<file path="src/rtl/display_pkg.sv">
// Shared types and constants for the display output path: the serializer
// state encoding, the ASCII characters involved in CR/LF expansion and the frame width.
package display_pkg;

  typedef enum logic [1:0] {
    IDLE,
    START,
    DATA,
    STOP
  } ser_state_t;

  localparam logic [6:0] ASCII_CR = 7'h0D;
  localparam logic [6:0] ASCII_LF = 7'h0A;

  localparam int FRAME_DATA_BITS = 8;

endpackage

</file>
<file path="src/rtl/uart_tx_serializer.sv">
// 8N1 UART transmitter: start bit, 8 data bits LSB first, stop bit, each bit
// CLKS_PER_BIT clocks wide; tx comes straight from a flop so the line never glitches.
module uart_tx_serializer #(
  parameter int CLKS_PER_BIT = 868
) (
  input  logic       clk,
  input  logic       rst,
  input  logic       start,
  input  logic [7:0] data,
  output logic       tx,
  output logic       busy,
  output logic       done
);
  import display_pkg::*;

  localparam int CW = (CLKS_PER_BIT > 1) ? $clog2(CLKS_PER_BIT) : 1;
  localparam logic [CW-1:0] CNT_LAST = CW'(CLKS_PER_BIT - 1);
  localparam logic [CW-1:0] CNT_ONE  = CW'(1);
  localparam logic [2:0]    BIT_LAST = 3'(FRAME_DATA_BITS - 1);

  ser_state_t    state;
  logic [CW-1:0] clk_cnt;
  logic [2:0]    bit_cnt;
  logic [7:0]    shift;
  logic          bit_end;

  assign bit_end = (clk_cnt == CNT_LAST);
  // done marks the final clock of the stop bit, i.e. the edge that returns to IDLE
  assign done    = (state == STOP) && bit_end;

  always_ff @(posedge clk or posedge rst) begin
    if (rst) begin
      state   <= IDLE;
      clk_cnt <= '0;
      bit_cnt <= '0;
      shift   <= '0;
      tx      <= 1'b1;
      busy    <= 1'b0;
    end else begin
      case (state)
        IDLE: begin
          if (start) begin
            shift   <= data;
            bit_cnt <= '0;
            clk_cnt <= '0;
            tx      <= 1'b0;
            busy    <= 1'b1;
            state   <= START;
          end
        end
        START: begin
          if (bit_end) begin
            clk_cnt <= '0;
            tx      <= shift[0];
            state   <= DATA;
          end else begin
            clk_cnt <= clk_cnt + CNT_ONE;
          end
        end
        DATA: begin
          if (bit_end) begin
            clk_cnt <= '0;
            if (bit_cnt == BIT_LAST) begin
              tx    <= 1'b1;
              state <= STOP;
            end else begin
              bit_cnt <= bit_cnt + 3'd1;
              shift   <= {1'b0, shift[7:1]};
              tx      <= shift[1];
            end
          end else begin
            clk_cnt <= clk_cnt + CNT_ONE;
          end
        end
        STOP: begin
          if (bit_end) begin
            clk_cnt <= '0;
            busy    <= 1'b0;
            state   <= IDLE;
          end else begin
            clk_cnt <= clk_cnt + CNT_ONE;
          end
        end
        default: state <= IDLE;
      endcase
    end
  end

endmodule

</file>
<file path="src/rtl/display_buf.sv">
// CPU-to-terminal output buffer: character FIFO drained by a UART serializer.
// Define DISP_CRLF_EN to transmit CR ahead of every LF.
module display_buf #(
  parameter int DEPTH        = 16,
  parameter int CLKS_PER_BIT = 868
) (
  input  logic       clk,
  input  logic       rst,
  input  logic       DISP_write_en,
  input  logic [6:0] DISP_data,
  input  logic       DISP_clear,
  output logic       DISP_status,
  output logic       buf_full,
  output logic       buf_empty,
  output logic       tx_busy,
  output logic       tx
);
  import display_pkg::*;

  localparam int AW = (DEPTH > 1) ? $clog2(DEPTH) : 1;
  localparam logic [AW-1:0] PTR_ONE  = AW'(1);
  localparam logic [AW:0]   CNT_FULL = (AW + 1)'(DEPTH);

  logic [6:0]    mem [DEPTH];
  logic [AW-1:0] wr_ptr;
  logic [AW-1:0] rd_ptr;
  logic [AW:0]   count;
  logic [AW:0]   count_next;
  logic [6:0]    head;
  logic [6:0]    ser_char;
  logic          push;
  logic          pop;
  logic          start;
  logic          ser_idle;
  logic          ser_done;

  assign head        = mem[rd_ptr];
  assign push        = DISP_write_en && !buf_full && !DISP_clear;
  assign start       = ser_idle && !buf_empty;
  assign DISP_status = ~buf_full;

`ifdef DISP_CRLF_EN
  // An LF at the head first launches a CR frame without popping; cr_sent
  // remembers that so the following launch sends the LF itself and pops it.
  logic cr_sent;
  logic insert_cr;

  assign insert_cr = (head == ASCII_LF) && !cr_sent;
  assign ser_char  = insert_cr ? ASCII_CR : head;
  assign pop       = start && !insert_cr;

  always_ff @(posedge clk or posedge rst) begin
    if (rst) begin
      cr_sent <= 1'b0;
    end else if (DISP_clear || pop) begin
      cr_sent <= 1'b0;
    end else if (start) begin
      cr_sent <= 1'b1;
    end
  end
`else
  assign ser_char = head;
  assign pop      = start;
`endif

  always_comb begin
    count_next = count + {{AW{1'b0}}, push} - {{AW{1'b0}}, pop};
  end

  always_ff @(posedge clk) begin
    if (push) begin
      mem[wr_ptr] <= DISP_data;
    end
  end

  // Clear flushes only queued characters; a frame already launched runs to completion.
  always_ff @(posedge clk or posedge rst) begin
    if (rst) begin
      wr_ptr    <= '0;
      rd_ptr    <= '0;
      count     <= '0;
      buf_full  <= 1'b0;
      buf_empty <= 1'b1;
      ser_idle  <= 1'b1;
    end else begin
      if (DISP_clear) begin
        wr_ptr    <= '0;
        rd_ptr    <= '0;
        count     <= '0;
        buf_full  <= 1'b0;
        buf_empty <= 1'b1;
      end else begin
        if (push) begin
          wr_ptr <= wr_ptr + PTR_ONE;
        end
        if (pop) begin
          rd_ptr <= rd_ptr + PTR_ONE;
        end
        count     <= count_next;
        buf_full  <= (count_next == CNT_FULL);
        buf_empty <= (count_next == '0);
      end
      if (start) begin
        ser_idle <= 1'b0;
      end else if (ser_done) begin
        ser_idle <= 1'b1;
      end
    end
  end

  uart_tx_serializer #(
    .CLKS_PER_BIT(CLKS_PER_BIT)
  ) u_serializer (
    .clk  (clk),
    .rst  (rst),
    .start(start),
    .data ({1'b0, ser_char}),
    .tx   (tx),
    .busy (tx_busy),
    .done (ser_done)
  );

endmodule

</file>
<file path="config.mk">
export PLATFORM = ihp-sg13g2
export DESIGN_NAME = display_buf
export DESIGN_NICKNAME = d
export VERILOG_FILES = /design/src/rtl/display_pkg.sv /design/src/rtl/uart_tx_serializer.sv /design/src/rtl/display_buf.sv
export SDC_FILE = /design/constraint.sdc
export NUM_CORES = 1
export LEC_CHECK = 0
export BUFFER_PORTS_ARGS = -buffer_cell sg13g2_buf_2
export CAP_MARGIN = 20
export CORE_MARGIN = 25
export CORE_UTILIZATION = 35
export CTS_BUF_LIST = sg13g2_buf_4 sg13g2_buf_8
export DETAILED_ROUTE_END_ITERATION = 8
export PLACE_DENSITY = 0.53
export SETUP_SLACK_MARGIN = 0.2
export SLEW_MARGIN = 10
export SYNTH_ARGS = -nofsm -noshare
export SYNTH_HDL_FRONTEND = slang
export SYNTH_HIERARCHICAL = 1
export SYNTH_SLANG_ARGS = --single-unit
</file>
<file path="constraint.sdc">
create_clock -name clk -period 2.3 [get_ports clk]
set_input_delay 0.345 -clock clk [delete_from_list [all_inputs] [get_ports clk]]
set_output_delay 0.345 -clock clk [all_outputs]
set_load 0.01 [all_outputs]
</file>
== Yosys cells after proc, flatten, opt, wreduce, memory -nomap -nowiden ==
Memory sizes are Yosys's and may differ from the RTL's.
Index checks and enable logic that the tools add are counted.

* Memories: 1
* RAM bits: 112
* Input bits: 11
* Output and inout port bits: 5
* Bits in registers: 41

* Bitwise logic cells: 1
* Eq/ne operators: 12
* Add/subtract/negate cells: 6
* Multiplexer cells: 36
* Reductions and logical operators: 20

{| class="wikitable"
|+ Memories
! name !! words !! bits a word !! rd ports !! clocked after Yosys merged registers in !! write ports !! RTL line !! RTL
|-
| mem || 16 || 7 || 1 || 0 || 1 || display_buf.sv:24 || <nowiki>logic [6:0] mem [DEPTH];</nowiki>
|}

{| class="wikitable"
|+ Operator list
! kind !! count
|-
| two-way mux 8 bit || 3
|-
| two-way mux 10 bit || 2
|-
| case mux 10 bit (2 select lines) || 1
|-
| two-way mux 4 bit || 4
|-
| case mux 8 bit (2 select lines) || 1
|-
| two-way mux 1 bit || 12
|-
| adder 10 x 1 -> 10 bit (second input constant) || 1
|-
| equality test 10 bit (second input constant) || 1
|-
| two-way mux 2 bit || 5
|-
| nonzero test 2 bit || 5
|-
| two-way mux 3 bit || 3
|-
| adder 4 x 1 -> 4 bit (second input constant) || 2
|-
| != test 2 x 1 -> 1 bit (second input constant) || 4
|-
| case mux 2 bit (4 select lines) || 1
|-
| AND reduction 4 bit || 2
|-
| case mux 3 bit (2 select lines) || 1
|-
| adder 5 x 1 -> 5 bit || 1
|-
| equality test 5 bit (second input constant) || 1
|-
| logical NOT 5 bit || 1
|-
| two-way mux 5 bit || 1
|-
| AND reduction 5 bit || 1
|-
| subtractor 5 x 1 -> 5 bit || 1
|-
| equality test 2 bit (second input constant) || 2
|-
| logical AND 1 bit || 4
|-
| 12 further kinds || 15
|}

== Logic depth before layout (Yosys ltp) ==
Gate-level depths: netlist of the first run.

* Word-level depth: 7
* Mapped depth: 8
* Gate-level depth less buffers: 6

== Modules after synthesis ==
The synthesis of the first run kept the hierarchy.

{| class="wikitable"
|+ By module, submodules not included
! module !! times used !! area each (sq um) !! cells each !! sequential area each (sq um)
|-
| display_buf || 1 || 11066.0 || 431 || 6270.6
|-
| uart_tx_serializer || 1 || 2511.0 || 147 || 1224.7
|}

== Least setup slack after synthesis of the first run ==
No wires, ideal clock.

* Kind: reg-to-reg
* Start: register rd_ptr[0]
* End: register u_serializer.shift[1]
* Buffers on the path: 3
* Arrival: 1240 ps
* Path slack: 939 ps
* Period minus slack after synthesis: 1361 ps
* Cell stages (with the launch flop): 8
* Cells stage by stage: dfrbpq_1 -> buf_2 -> buf_4 -> buf_4 -> mux4_1 -> mux4_1 -> mux2_1 -> mux2_1

* Longest elaborated chain between the ends: 3

{| class="wikitable"
|+ RTL lines
! what !! RTL line !! RTL
|-
| start: declaration || display_buf.sv:26 || <nowiki>logic [AW-1:0] rd_ptr;</nowiki>
|-
| start signal: assignment || display_buf.sv:97 || <nowiki>rd_ptr <= rd_ptr + PTR_ONE;</nowiki>
|-
| memory read (16 x 7 bit) || -- ||
|-
| via head[1] || display_buf.sv:29 || <nowiki>logic [6:0] head;</nowiki>
|-
| two-way mux 8 bit || uart_tx_serializer.sv:42 || <nowiki>if (start) begin</nowiki>
|-
| case mux 8 bit (2 select lines) || uart_tx_serializer.sv:40 || <nowiki>case (state)</nowiki>
|-
| end signal: assignment || uart_tx_serializer.sv:43 || <nowiki>shift <= data;</nowiki>
|-
| end signal: assignment || uart_tx_serializer.sv:68 || <nowiki>shift <= {1'b0, shift[7:1]};</nowiki>
|-
| end: declaration || uart_tx_serializer.sv:24 || <nowiki>logic [7:0] shift;</nowiki>
|}

The timed path passes the listed nets, and every way through them passes these cells. The select of a mux whose other input is x is not followed.
A chain may end at the register's enable or synchronous reset.

== Worst setup path in the final report of the first run ==
* Start: register buf_full
* End: memory mem[13][2]

* Longest elaborated chain between the ends: 5

{| class="wikitable"
|+ RTL lines
! what !! RTL line !! RTL
|-
| start: declaration || display_buf.sv:13 || <nowiki>output logic buf_full,</nowiki>
|-
| start signal: assignment || display_buf.sv:100 || <nowiki>buf_full <= (count_next == CNT_FULL);</nowiki>
|-
| logical NOT 1 bit || display_buf.sv:38 || <nowiki>assign push = DISP_write_en && !buf_full && !DISP_clear;</nowiki>
|-
| logical AND 1 bit (2 in a row) || display_buf.sv:38 ||
|-
| two-way mux 1 bit || display_buf.sv:71 || <nowiki>if (push) begin</nowiki>
|-
| two-way mux 1 bit (implied by the code) || display_buf.sv:72 || <nowiki>mem[wr_ptr] <= DISP_data;</nowiki>
|-
| end: declaration || display_buf.sv:24 ||
|}

Every way passes these cells.

==> out/summary.txt, run 1 <==
Total Routing Usage GR = 5.21%
initial antenna violation count = 0
Vias = 4,658
final setup fails = 0
kind of critical path = flop to flop
fraction of layout cells with a size suffix above 1 = 10.2%
CP startpoint = buf_full$_DFF_PP0_
Die ar. = 61,000 µm²
port bufs = 15
first-pass GRT wire length = 36.5 mm
Rows = 51
P_leak = 1.49 µW
power consumption = 7300 µW
Synth top area share = 55.2%
CP arrival = 1.75 ns
min Tclk post-route = 1.57 ns
R2R Path Start = buf_full$_DFF_PP0_
Synth warnings = 4
Clock Skew = 0.00555 ns
WL per Instance = 31.1 µm
Pre-Repair DR Iteration Count = 4
Sink Count = 153
post-cts gate resize count = 0
Starting DRT DRC Count = 238
Hold Vio Cnt, Final = 0
Layout area overhead = 14.7%
Max VDD drop = 4.62 mV
n_diodes = 0
Initial Utilization = 35.9%
final WL = 23.6 mm
ANT nets after route = 0
unrepaired setup endpoints after global routing = no
CTS tree = done
power per cell area = 469 nW/µm²
startpoint types = flop
most frequent cells in the layout = dfrbpq_1 (153), mux2_1 (131), tiehi (112)
FF+latch count, synth = 153
CP endpoint kind = flop
Post-Route Utilization = 41.2%
Reg2Reg Setup Slack = 0.73 ns
gr ovfl total = 0
Top FF cell, synth = dfrbpq_1
critical path required time = 2.48 ns
max-fanout violation count = 1
vias in the first global route = 5,057
detailed placement HPWL = 16.7 mm
Max Freq = 0.636 GHz
Netlist Area Pre-Place = 13,600 µm²
FF-to-FF End = mem[13][2]$_DFFE_PP_
Register Area = 7500 µm²
pin count of the biggest net entering global routing = 17
outcome = finished with violations
leading area contributor after synthesis = dfrbpq_1
library cells used by synthesis = 36
height of the die = 247 µm
num tapcells = 0
max_cap viols = 0
setup total negative slack = 0 ns
Ports = 16
top post-synthesis cells by area = dfrbpq_1 (55%), mux2_1 (18%), mux4_1 (9.0%), buf_1 (1.6%), o21ai_1 (1.5%)
clock-pin transition on the worst setup and hold timing paths = 0.03 ns
failing checks = fanout limit
Placer Congestion = 0.475
Post-Place Cells = 701
post-synthesis cell count = 578
via-per-instance ratio = 6.15
fin crit share = 68.3%
Core Box Area = 37,800 µm²
Finished Layout Cells = 757
total CTS buffers = 49
final instance area = 15,600 µm²
most common cell after layout, fill and taps aside = dfrbpq_1
mean area per synthesized cell = 23.5 µm²
Hold Crit Class = primary input to flop
H-Tree Depth = 5
Final Net Count = 763
Root Buffer = buf_8
sequential fraction of the synthesis area = 55.2%
FILL cells = 2,216
slew margin rel. = 77.7%
Slew @ Worst Pin = 0.558 ns
Setup crit end = mem[13][2]$_DFFE_PP_
Clock Tree Buf Depth = 3
Slew Viols, Final = 0
Max Fanout on Critical Path = 7
Post CTS Setup Buffer Count = 0
DRC Markers = 0
area occupied by multi-input gates = 5460 µm²
die width = 247 µm
hold buffers post-CTS = 0
Clock Latency Late Sink = 0.30 ns
FF-to-FF path depth = 5
DP Area = 14,400 µm²
[worst max-delay path: stages (launching register included)]
cell	delay (ns)
dfrbpq_1	0.20
nand2b_1	0.12
nor2_2	0.15
nand3_1	0.21
nor2_1	0.50
mux2_1	0.26
[state kept, by name (all words and copies together), names as in the netlist, 2 cells and up]
| register | count |
|---|---|
| count | 5 |
| mem | 112 |
| rd_ptr | 4 |
| u_serializer/bit_cnt | 3 |
| u_serializer/clk_cnt | 10 |
| u_serializer/shift | 8 |
| u_serializer/state | 2 |
| wr_ptr | 4 |
[cell families (layout without fill, tap and decap cells)]
| kind of cell | count (synthesis) | in the layout | synth area share (%) |
|---|---|---|---|
| muxes | 163 | 163 | 26.5 |
| DFF | 153 | 153 | 55.2 |
| and+or+nand+nor | 130 | 130 | 8.97 |
| buffers and inverters | 73 | 141 | 4.50 |
| AOI/OAI and AO/OA | 43 | 43 | 3.23 |
| xor gates and xnor gates | 14 | 14 | 1.50 |
| other | 2 | 113 | 0.107 |
[synth_stat cells, drive strengths merged, types with 6 or more instances]
cell type / count
nand3: 21
buf: 54
xnor2: 9
o21ai: 22
nand2: 20
mux2: 131
nand4: 13
nor2: 30
nor3: 9
mux4: 32
a21oi: 8
and2: 7
a21o: 6
inv: 19
dfrbpq: 153
nor2b: 10
[area by class of cell]
| cell class | instances | area share (%) |
|---|---|---|
| Sequential cell | 153 | 48.1 |
| Multi-Input combinational cell | 350 | 35.0 |
| Inverter | 19 | 0.676 |
| Clock buffer | 49 | 7.42 |
| Clock inverter | 7 | 0.245 |
| Timing Repair Buffer | 66 | 3.26 |
| Tie cell | 113 | 5.26 |
[report_power, final]
part           switching [µW]  total (µW)  internal [µW]
clock network             831        2400           1570
registers                 150        4200           4050
logic                     314         708            394
total                    1300        7300           6010
[metal layers]
metal | vias to the layer above | wire length, µm | GRT usage (%)
Metal1 | 2469 | - | -
Metal2 | 2147 | 12600 | 12.5
Metal3 | 42 | 10700 | 8.69
Metal4 | 0 | 259 | 0.0422
Metal5 | - | 0 | 0
[metrics by stage]
step / hold slack, ns / setup WS (ns)
global route: 0.183 / 0.566
detailed placement: 0.291 / 0.515
global placement: 0.289 / 0.521
finish: 0.213 / 0.729
CTS: 0.190 / 0.668
floorplan: 0.275 / 0.939
[how the worst min path moves through the flow]
| stage | startpoint | endpoint | slack, ns | depth (start not counted) |
|---|---|---|---|---|
| floorplan | u_serializer/bit_cnt[2]$_DFFE_PP0P_ | u_serializer/bit_cnt[2]$_DFFE_PP0P_ | 0.27 | 2 |
| global placement | ser_idle$_DFFE_PP1P_ | ser_idle$_DFFE_PP1P_ | 0.29 | 2 |
| detailed placement | ser_idle$_DFFE_PP1P_ | ser_idle$_DFFE_PP1P_ | 0.29 | 2 |
| CTS | DISP_clear | count[4]$_DFF_PP0_ | 0.19 | 2 |
| global route | DISP_clear | buf_empty$_DFF_PP1_ | 0.18 | 2 |
| finish | DISP_clear | buf_empty$_DFF_PP1_ | 0.21 | 2 |
Power figures use the tool's default switching activity.
==> run 2, diff against run 1 <==
Settings changed: ABC_AREA set to 1.
Clock period 2.3 ns to 1.51 ns, I/O delays scaled along.
==> run 2 against run 1 <==
- the run still ends with fanout limit unresolved
- synthesized cell count increased by 49%
- largest cell class unchanged
- critical path depth increased by 6
- clock skew about the same
- setup slack got worse by 0.54 ns
- fmax increased by 19%
- non-clock buffer count increased by 61
- die area increased by 0.39%
- clock power increased by 53%
- via count increased by 35%
- first-iteration DRC count increased by 41%
- register-to-register slack got worse by 0.54 ns
==> out/summary.txt, run 2 <==
outcome = finished with violations
failing checks = fanout limit
total CTS buffers = 49 (unchanged)
Clock Latency Late Sink = 0.31 ns (about the same)
port bufs = 15 (unchanged)
Final Net Count = 1,112 (+46%)
P_leak = 1.41 µW (-4.8%)
Clock Tree Buf Depth = 3 (unchanged)
area share of xor/xnor cells in the synthesized design = 0.426% (-1.1 points)
largest family of logic cells by synthesized area = simple AND/OR/NAND/NOR gates
Top reg by flops = mem
Compound-Gate Fraction of Synth Area = 13.8% (+11 points)
FILL cells = 2,335 (+5.4%)
Max Fanout on Critical Path = 8 (+1)
critical path required time = 1.70 ns (-0.78 ns)
startpoint types = flop
Simple-Gate Fraction of Synth Area = 23.9% (+15 points)
final WL = 27.1 mm (+15%)
max-fanout violation count = 1 (unchanged)
Vias = 6,286 (+35%)
Top FF cell, synth = dfrbpq_1
Max Freq = 0.755 GHz (+19%)
n_diodes = 0 (unchanged)
CP arrival = 1.51 ns (-0.24 ns)
Metal2 Routed Length = 14.1 mm (+12%)
vias in the first global route = 6,438 (+27%)
Hold Crit Class = primary input to flop
Starting DRT DRC Count = 335 (+41%)
initial antenna violation count = 0 (unchanged)
height of the die = 247 µm (+0.20%)
Sink Count = 153 (unchanged)
Synth warnings = 4 (unchanged)
Pre-Repair DR Iteration Count = 4 (unchanged)
H-Tree Depth = 5 (unchanged)
CTS tree = done
Clock Skew = 0.00571 ns (+0.000154 ns)
Layout area overhead = 21.9%
commonest cells in the synthesized netlist = nand2_1 (192), dfrbpq_1 (153), o21ai_1 (142)
pin count of the biggest net entering global routing = 17 (unchanged)
WL per Instance = 24.5 µm (-21%)
Max VDD drop = 23.4 mV (+410%)
Slew Viols, Final = 0 (unchanged)
Rows = 51 (unchanged)
DR top layer = Metal5
Synth top area share = 54.9% (-0.27 points)
CP endpoint kind = flop
Placer Congestion = 0.472 (-0.65%)
DP Area = 15,000 µm² (+4.3%)
post-synthesis cell count = 864 (+49%)
Hold Vio Cnt, Final = 0 (unchanged)
max reg flops = 112 (unchanged)
ANT nets after route = 0 (unchanged)
gr ovfl total = 0 (unchanged)
Metal4 routed WL = 521 µm (+100%)
Root Buffer = buf_8
top post-synthesis cells by area = dfrbpq_1 (55%), nand2_1 (10%), o21ai_1 (9.4%), nand3_1 (4.6%), nand2b_1 (2.3%)
first-pass GRT wire length = 42.1 mm (+15%)
setup total negative slack = 0 ns (unchanged)
kind of critical path = flop to flop
fin crit share = 87.7% (+19 points)
most frequent cell after synthesis = nand2_1
Slew @ Worst Pin = 0.277 ns (-0.281 ns)
Total Routing Usage GR = 5.97% (+0.76 points)
Die ar. = 61,200 µm² (+0.39%)
fraction of layout cells with a size suffix above 1 = 15.2% (+5.0 points)
die width = 247 µm (+0.20%)
clock-pin transition on the worst setup and hold timing paths = 0.03 ns (about the same)
library cells used by synthesis = 33 (-8.3%)
CP startpoint = rd_ptr[0]$_DFFE_PP0P_
R2R Path Start = rd_ptr[0]$_DFFE_PP0P_
most common cell after layout, fill and taps aside = nand2_1
mux share of post-synthesis cell area = 1.06% (-25 points)
mean area per synthesized cell = 15.8 µm² (-33%)
sequential fraction of the synthesis area = 54.9% (-0.27 points)
FF+latch count, synth = 153 (unchanged)
power per cell area = 696 nW/µm² (+49%)
slew margin rel. = 88.9% (+11 points)
leading area contributor after synthesis = dfrbpq_1
most frequent cells in the layout = nand2_1 (189), dfrbpq_1 (151), o21ai_1 (142)
hold path start = DISP_data[4]
final instance area = 16,600 µm² (+6.8%)
detailed placement HPWL = 20.5 mm (+23%)
Initial Utilization = 36.0% (+0.089 points)
final setup fails = 0 (unchanged)
max_cap viols = 0 (unchanged)
top flop regs = mem: 112 flops, u_serializer/clk_cnt: 10 flops, u_serializer/shift: 8 flops
Ports = 16 (unchanged)
unrepaired setup endpoints after global routing = yes
hold buffers post-CTS = 0 (unchanged)
min Tclk post-route = 1.32 ns (-0.247 ns)
Netlist Area Pre-Place = 13,600 µm² (+0.49%)
DRC Markers = 0 (unchanged)
num tapcells = 0 (unchanged)
Metal3 routed WL = 12.5 mm (+16%)
Core Box Area = 37,900 µm² (+0.24%)
via-per-instance ratio = 5.68 (-7.6%)
## run 2: cell count changes in the layout (fill, tap and decap cells not counted), sizes merged, moves of 35 or more
cell	before	now
mux2	131	8
inv	26	61
o21ai	22	142
nand3	21	69
nand2	20	217
buf	115	176
## run 2: area by class of cell
type                       count  area, µm²  share of cell area, %
clock buffer                  49       1160                   6.95
clock inverter                 7       38.1                  0.229
inverter                      54        334                   2.01
multi-input combinational    603       5380                   32.3
sequential                   153       7500                   45.1
tie                          113        820                   4.93
timing repair buffer         127       1410                   8.47
## run 2: final timing paths
| check | endpoint | slack [ns] | cells after the start |
|---|---|---|---|
| worst max-delay path | u_serializer/shift[6]$_DFFE_PP0P_ | 0.19 | 11 |
| worst min-delay path | mem[0][4]$_DFFE_PP_ | 0.14 | 3 |
| worst max register to register | u_serializer/shift[6]$_DFFE_PP0P_ | 0.19 | 11 |
| worst min register to register | u_serializer/shift[0]$_DFFE_PP0P_ | 0.28 | 2 |
| max in group asynchronous | u_serializer/shift[1]$_DFFE_PP0P_ | 0.90 | 4 |
| min in group asynchronous | count[4]$_DFF_PP0_ | 0.15 | 2 |
## run 2: worst max-delay path, stage by stage (launching register included)
cell and delay (ns):
dfrbpq_2 0.21, buf_8 0.10, buf_16 0.07, o21ai_1 0.09, a21oi_1 0.05, a221oi_1 0.12, nor2_2 0.08, o21ai_1 0.15
nand2_1 0.11, mux2_1 0.13, nand3_1 0.05, nand2_1 0.04
## run 2: per-stage QoR
step	total power, µW	utilization, %	hold slack, ns	std cells	setup WS (ns)
detailed placement	7890	39.5	0.274	1033	0.0410
global placement	7880	39.5	0.275	1033	0.0339
finish	11600	43.8	0.143	1106	0.186
CTS	11600	43.0	0.125	1095	0.203
global route	12100	43.8	0.123	1106	0.114
floorplan	7460	-	0.262	975	0.270
## run 2: timing repair
action	CTS	global route
setup buffers	6	11
pin swaps	13	29
endpoints found under the hold margin	0	0
setup endpoints to repair	10	80
gates resized for setup	13	31
## run 2: per-layer routing
metal | vias up | track usage (%)
Metal2 | 2815 | 14.1
Metal5 | - | 0
Metal1 | 3374 | -
Metal4 | 4 | 0.00703
Metal3 | 93 | 10.1
## run 2: kinds of logic after synthesis
| logic type | after synthesis |
|---|---|
| other | 2 |
| AND/OR/NAND/NOR | 393 |
| AO/OA/AOI/OAI | 198 |
| multiplexers | 8 |
| XOR/XNOR | 4 |
| flip-flops | 153 |
| buffers and inverters | 106 |
## run 2: power breakdown
group          internal (µW)  total [µW]  switching (µW)
Combinational            637        1500             865
Clock                   2390        3660            1270
Sequential              6190        6420             226
==> run 3, diff against run 2 <==
Settings changed: BUFFER_PORTS_ARGS -buffer_cell sg13g2_buf_2 to -buffer_cell sg13g2_buf_4.
==> run 3 against run 2 <==
- the flow still finishes with violations (fanout limit)
- register-to-register slack barely moved
- clock skew up 0.0012 ns
- flip-flop and latch count unchanged
- largest power group unchanged
- sequential share of layout area rose by 0.57 points
- first-iteration DRC count is 21% lower
- critical path depth decreased by 1
==> out/summary.txt, run 3 (synthesis results as in run 2) <==
Hold Vio Cnt, Final = 0 (unchanged)
most frequent cells in the layout = nand2_1 (189), dfrbpq_1 (151), o21ai_1 (142)
initial antenna violation count = 0 (unchanged)
Ports = 16 (unchanged)
Initial Utilization = 36.0% (unchanged)
critical path, cell by cell = inv_2 -> buf_4 -> nand2b_1 -> nand3_1 -> a21oi_1 -> o21ai_1 -> nand2_1 -> mux2_1 -> nand3_1 -> nand2_1
Vias = 6,235 (-0.81%)
Slew @ Worst Pin = 0.258 ns (-0.0197 ns)
Max Fanout on Critical Path = 8 (unchanged)
top flop regs = mem: 112 flops, u_serializer/clk_cnt: 10 flops, u_serializer/shift: 8 flops
DR top layer = Metal4
Rows = 51 (unchanged)
CP max-delay cell = dfrbpq_2
slew margin rel. = 89.7% (+0.79 points)
first-pass GRT wire length = 42.3 mm (+0.49%)
Post-Route Utilization = 43.3% (-0.55 points)
Clock Tree Buf Depth = 3 (unchanged)
Pre-Repair DR Iteration Count = 4 (unchanged)
detailed placement HPWL = 20.5 mm (about the same)
Placer Congestion = 0.477 (+1.0%)
power consumption = 11,600 µW (-0.12%)
max_cap viols = 0 (unchanged)
Slew Viols, Final = 0 (unchanged)
final WL = 27.1 mm (about the same)
hold buffers post-CTS = 0 (unchanged)
setup ws final = 0.175 ns (-0.0107 ns)
P_leak = 1.42 µW (+0.43%)
vias in the first global route = 6,406 (-0.50%)
unrepaired setup endpoints after global routing = yes
num tapcells = 0 (unchanged)
Setup crit end = u_serializer/shift[6]$_DFFE_PP0P_
height of the die = 247 µm (unchanged)
fraction of layout cells with a size suffix above 1 = 14.4% (-0.83 points)
gr ovfl total = 0 (unchanged)
critical path's top delay family = simple AND/OR/NAND/NOR gates
Layout area overhead = 20.4%
power per cell area = 704 nW/µm² (+1.1%)
startpoint types = flop
fin crit share = 88.4% (+0.71 points)
port bufs = 15 (unchanged)
CTS tree = done
Place WS = 0.0666 ns (+0.0256 ns)
Core Box Area = 37,900 µm² (unchanged)
DRC Markers = 0 (unchanged)
Clock Latency Late Sink = 0.31 ns (about the same)
R2R Path Start = rd_ptr[0]$_DFFE_PP0P_
min Tclk post-route = 1.34 ns (+0.0107 ns)
ANT nets after route = 0 (unchanged)
FF-to-FF path depth = 10 (-1)
Min Hold Slack = 0.101 ns (-0.0417 ns)
setup total negative slack = 0 ns (unchanged)
max reg flops = 112 (unchanged)
Starting DRT DRC Count = 264 (-21%)
critical path required time = 1.69 ns (about the same)
Sink Count = 153 (unchanged)
die width = 247 µm (unchanged)
failing checks = fanout limit
Die ar. = 61,200 µm² (unchanged)
Metal2 Routed Length = 14.2 mm (+0.18%)
Root Buffer = buf_8
Metal4 routed WL = 621 µm (+19%)
clock-pin transition on the worst setup and hold timing paths = 0.03 ns (about the same)
WL per Instance = 24.8 µm (+1.3%)
FF-to-FF End = u_serializer/shift[6]$_DFFE_PP0P_
Hold Crit Class = primary input to flop
Metal3 routed WL = 12.4 mm (-0.65%)
Max Freq = 0.749 GHz (-0.80%)
Top reg by flops = mem
CP startpoint = rd_ptr[0]$_DFFE_PP0P_
worst stage delay on the critical path = 0.25 ns (+0.04 ns)
CP bufs+invs = 2 (unchanged)
Reg2Reg Setup Slack = 0.17 ns (about the same)
kind of critical path = flop to flop
Clock Skew = 0.00686 ns (+0.00116 ns)
Max VDD drop = 16.2 mV (-31%)
H-Tree Depth = 5 (unchanged)
n_diodes = 0 (unchanged)
total CTS buffers = 49 (unchanged)
Total Routing Usage GR = 5.98% (+0.016 points)
CP arrival = 1.52 ns (about the same)
via-per-instance ratio = 5.70 (+0.37%)
max-fanout violation count = 1 (unchanged)
Final Net Count = 1,099 (-1.2%)
final setup fails = 0 (unchanged)
most common cell after layout, fill and taps aside = nand2_1
Stages on worst setup path = 10 (-1)
outcome = finished with violations
pin count of the biggest net entering global routing = 17 (unchanged)
CP endpoint kind = flop
[run 3: area by class of cell]
type / count / area [µm²]
Timing Repair Buffer: 114 / 1200
Multi-Input combinational cell: 603 / 5370
Clock buffer: 49 / 1160
Clock inverter: 7 / 38.1
Tie cell: 113 / 820
Fill cell: 2352 / 21500
Inverter: 54 / 337
Sequential cell: 153 / 7500
[run 3: per-layer routing]
metal,up-vias,GRT usage [%]
Metal2,2825,14.1
Metal4,0,0.169
Metal3,71,10.1
Metal1,3339,-
Metal5,-,0
[run 3: power by group]
| group | total, µW | internal [µW] | switching (µW) |
|---|---|---|---|
| registers | 6430 | 6190 | 232 |
| clock network | 3680 | 2390 | 1290 |
| logic | 1460 | 620 | 844 |
| total | 11600 | 9200 | 2370 |
[run 3: worst min path at each step]
stage,from,cells past startpoint,slack (ns),to
6_report,DISP_clear,2,0.10,count[2]$_DFF_PP0_
5_1_grt,DISP_clear,2,0.07,count[2]$_DFF_PP0_
4_1_cts,DISP_clear,2,0.08,count[2]$_DFF_PP0_
3_5_place_dp,u_serializer/bit_cnt[2]$_DFFE_PP0P_,2,0.28,u_serializer/bit_cnt[2]$_DFFE_PP0P_
3_3_place_gp,u_serializer/bit_cnt[2]$_DFFE_PP0P_,2,0.27,u_serializer/bit_cnt[2]$_DFFE_PP0P_
2_1_floorplan,u_serializer/bit_cnt[2]$_DFFE_PP0P_,2,0.26,u_serializer/bit_cnt[2]$_DFFE_PP0P_
[run 3: repair_timing]
item	4_1_cts	5_1_grt
pin swaps	0	9
setup buffers	1	10
resized for setup	15	18
setup endpoints to repair	7	42
[run 3: stage by stage]
stage,area [µm²],cells
2_1_floorplan,14400,975
3_3_place_gp,15000,1026
3_5_place_dp,15000,1026
4_1_cts,16200,1083
5_1_grt,16400,1093
6_report,16400,1093
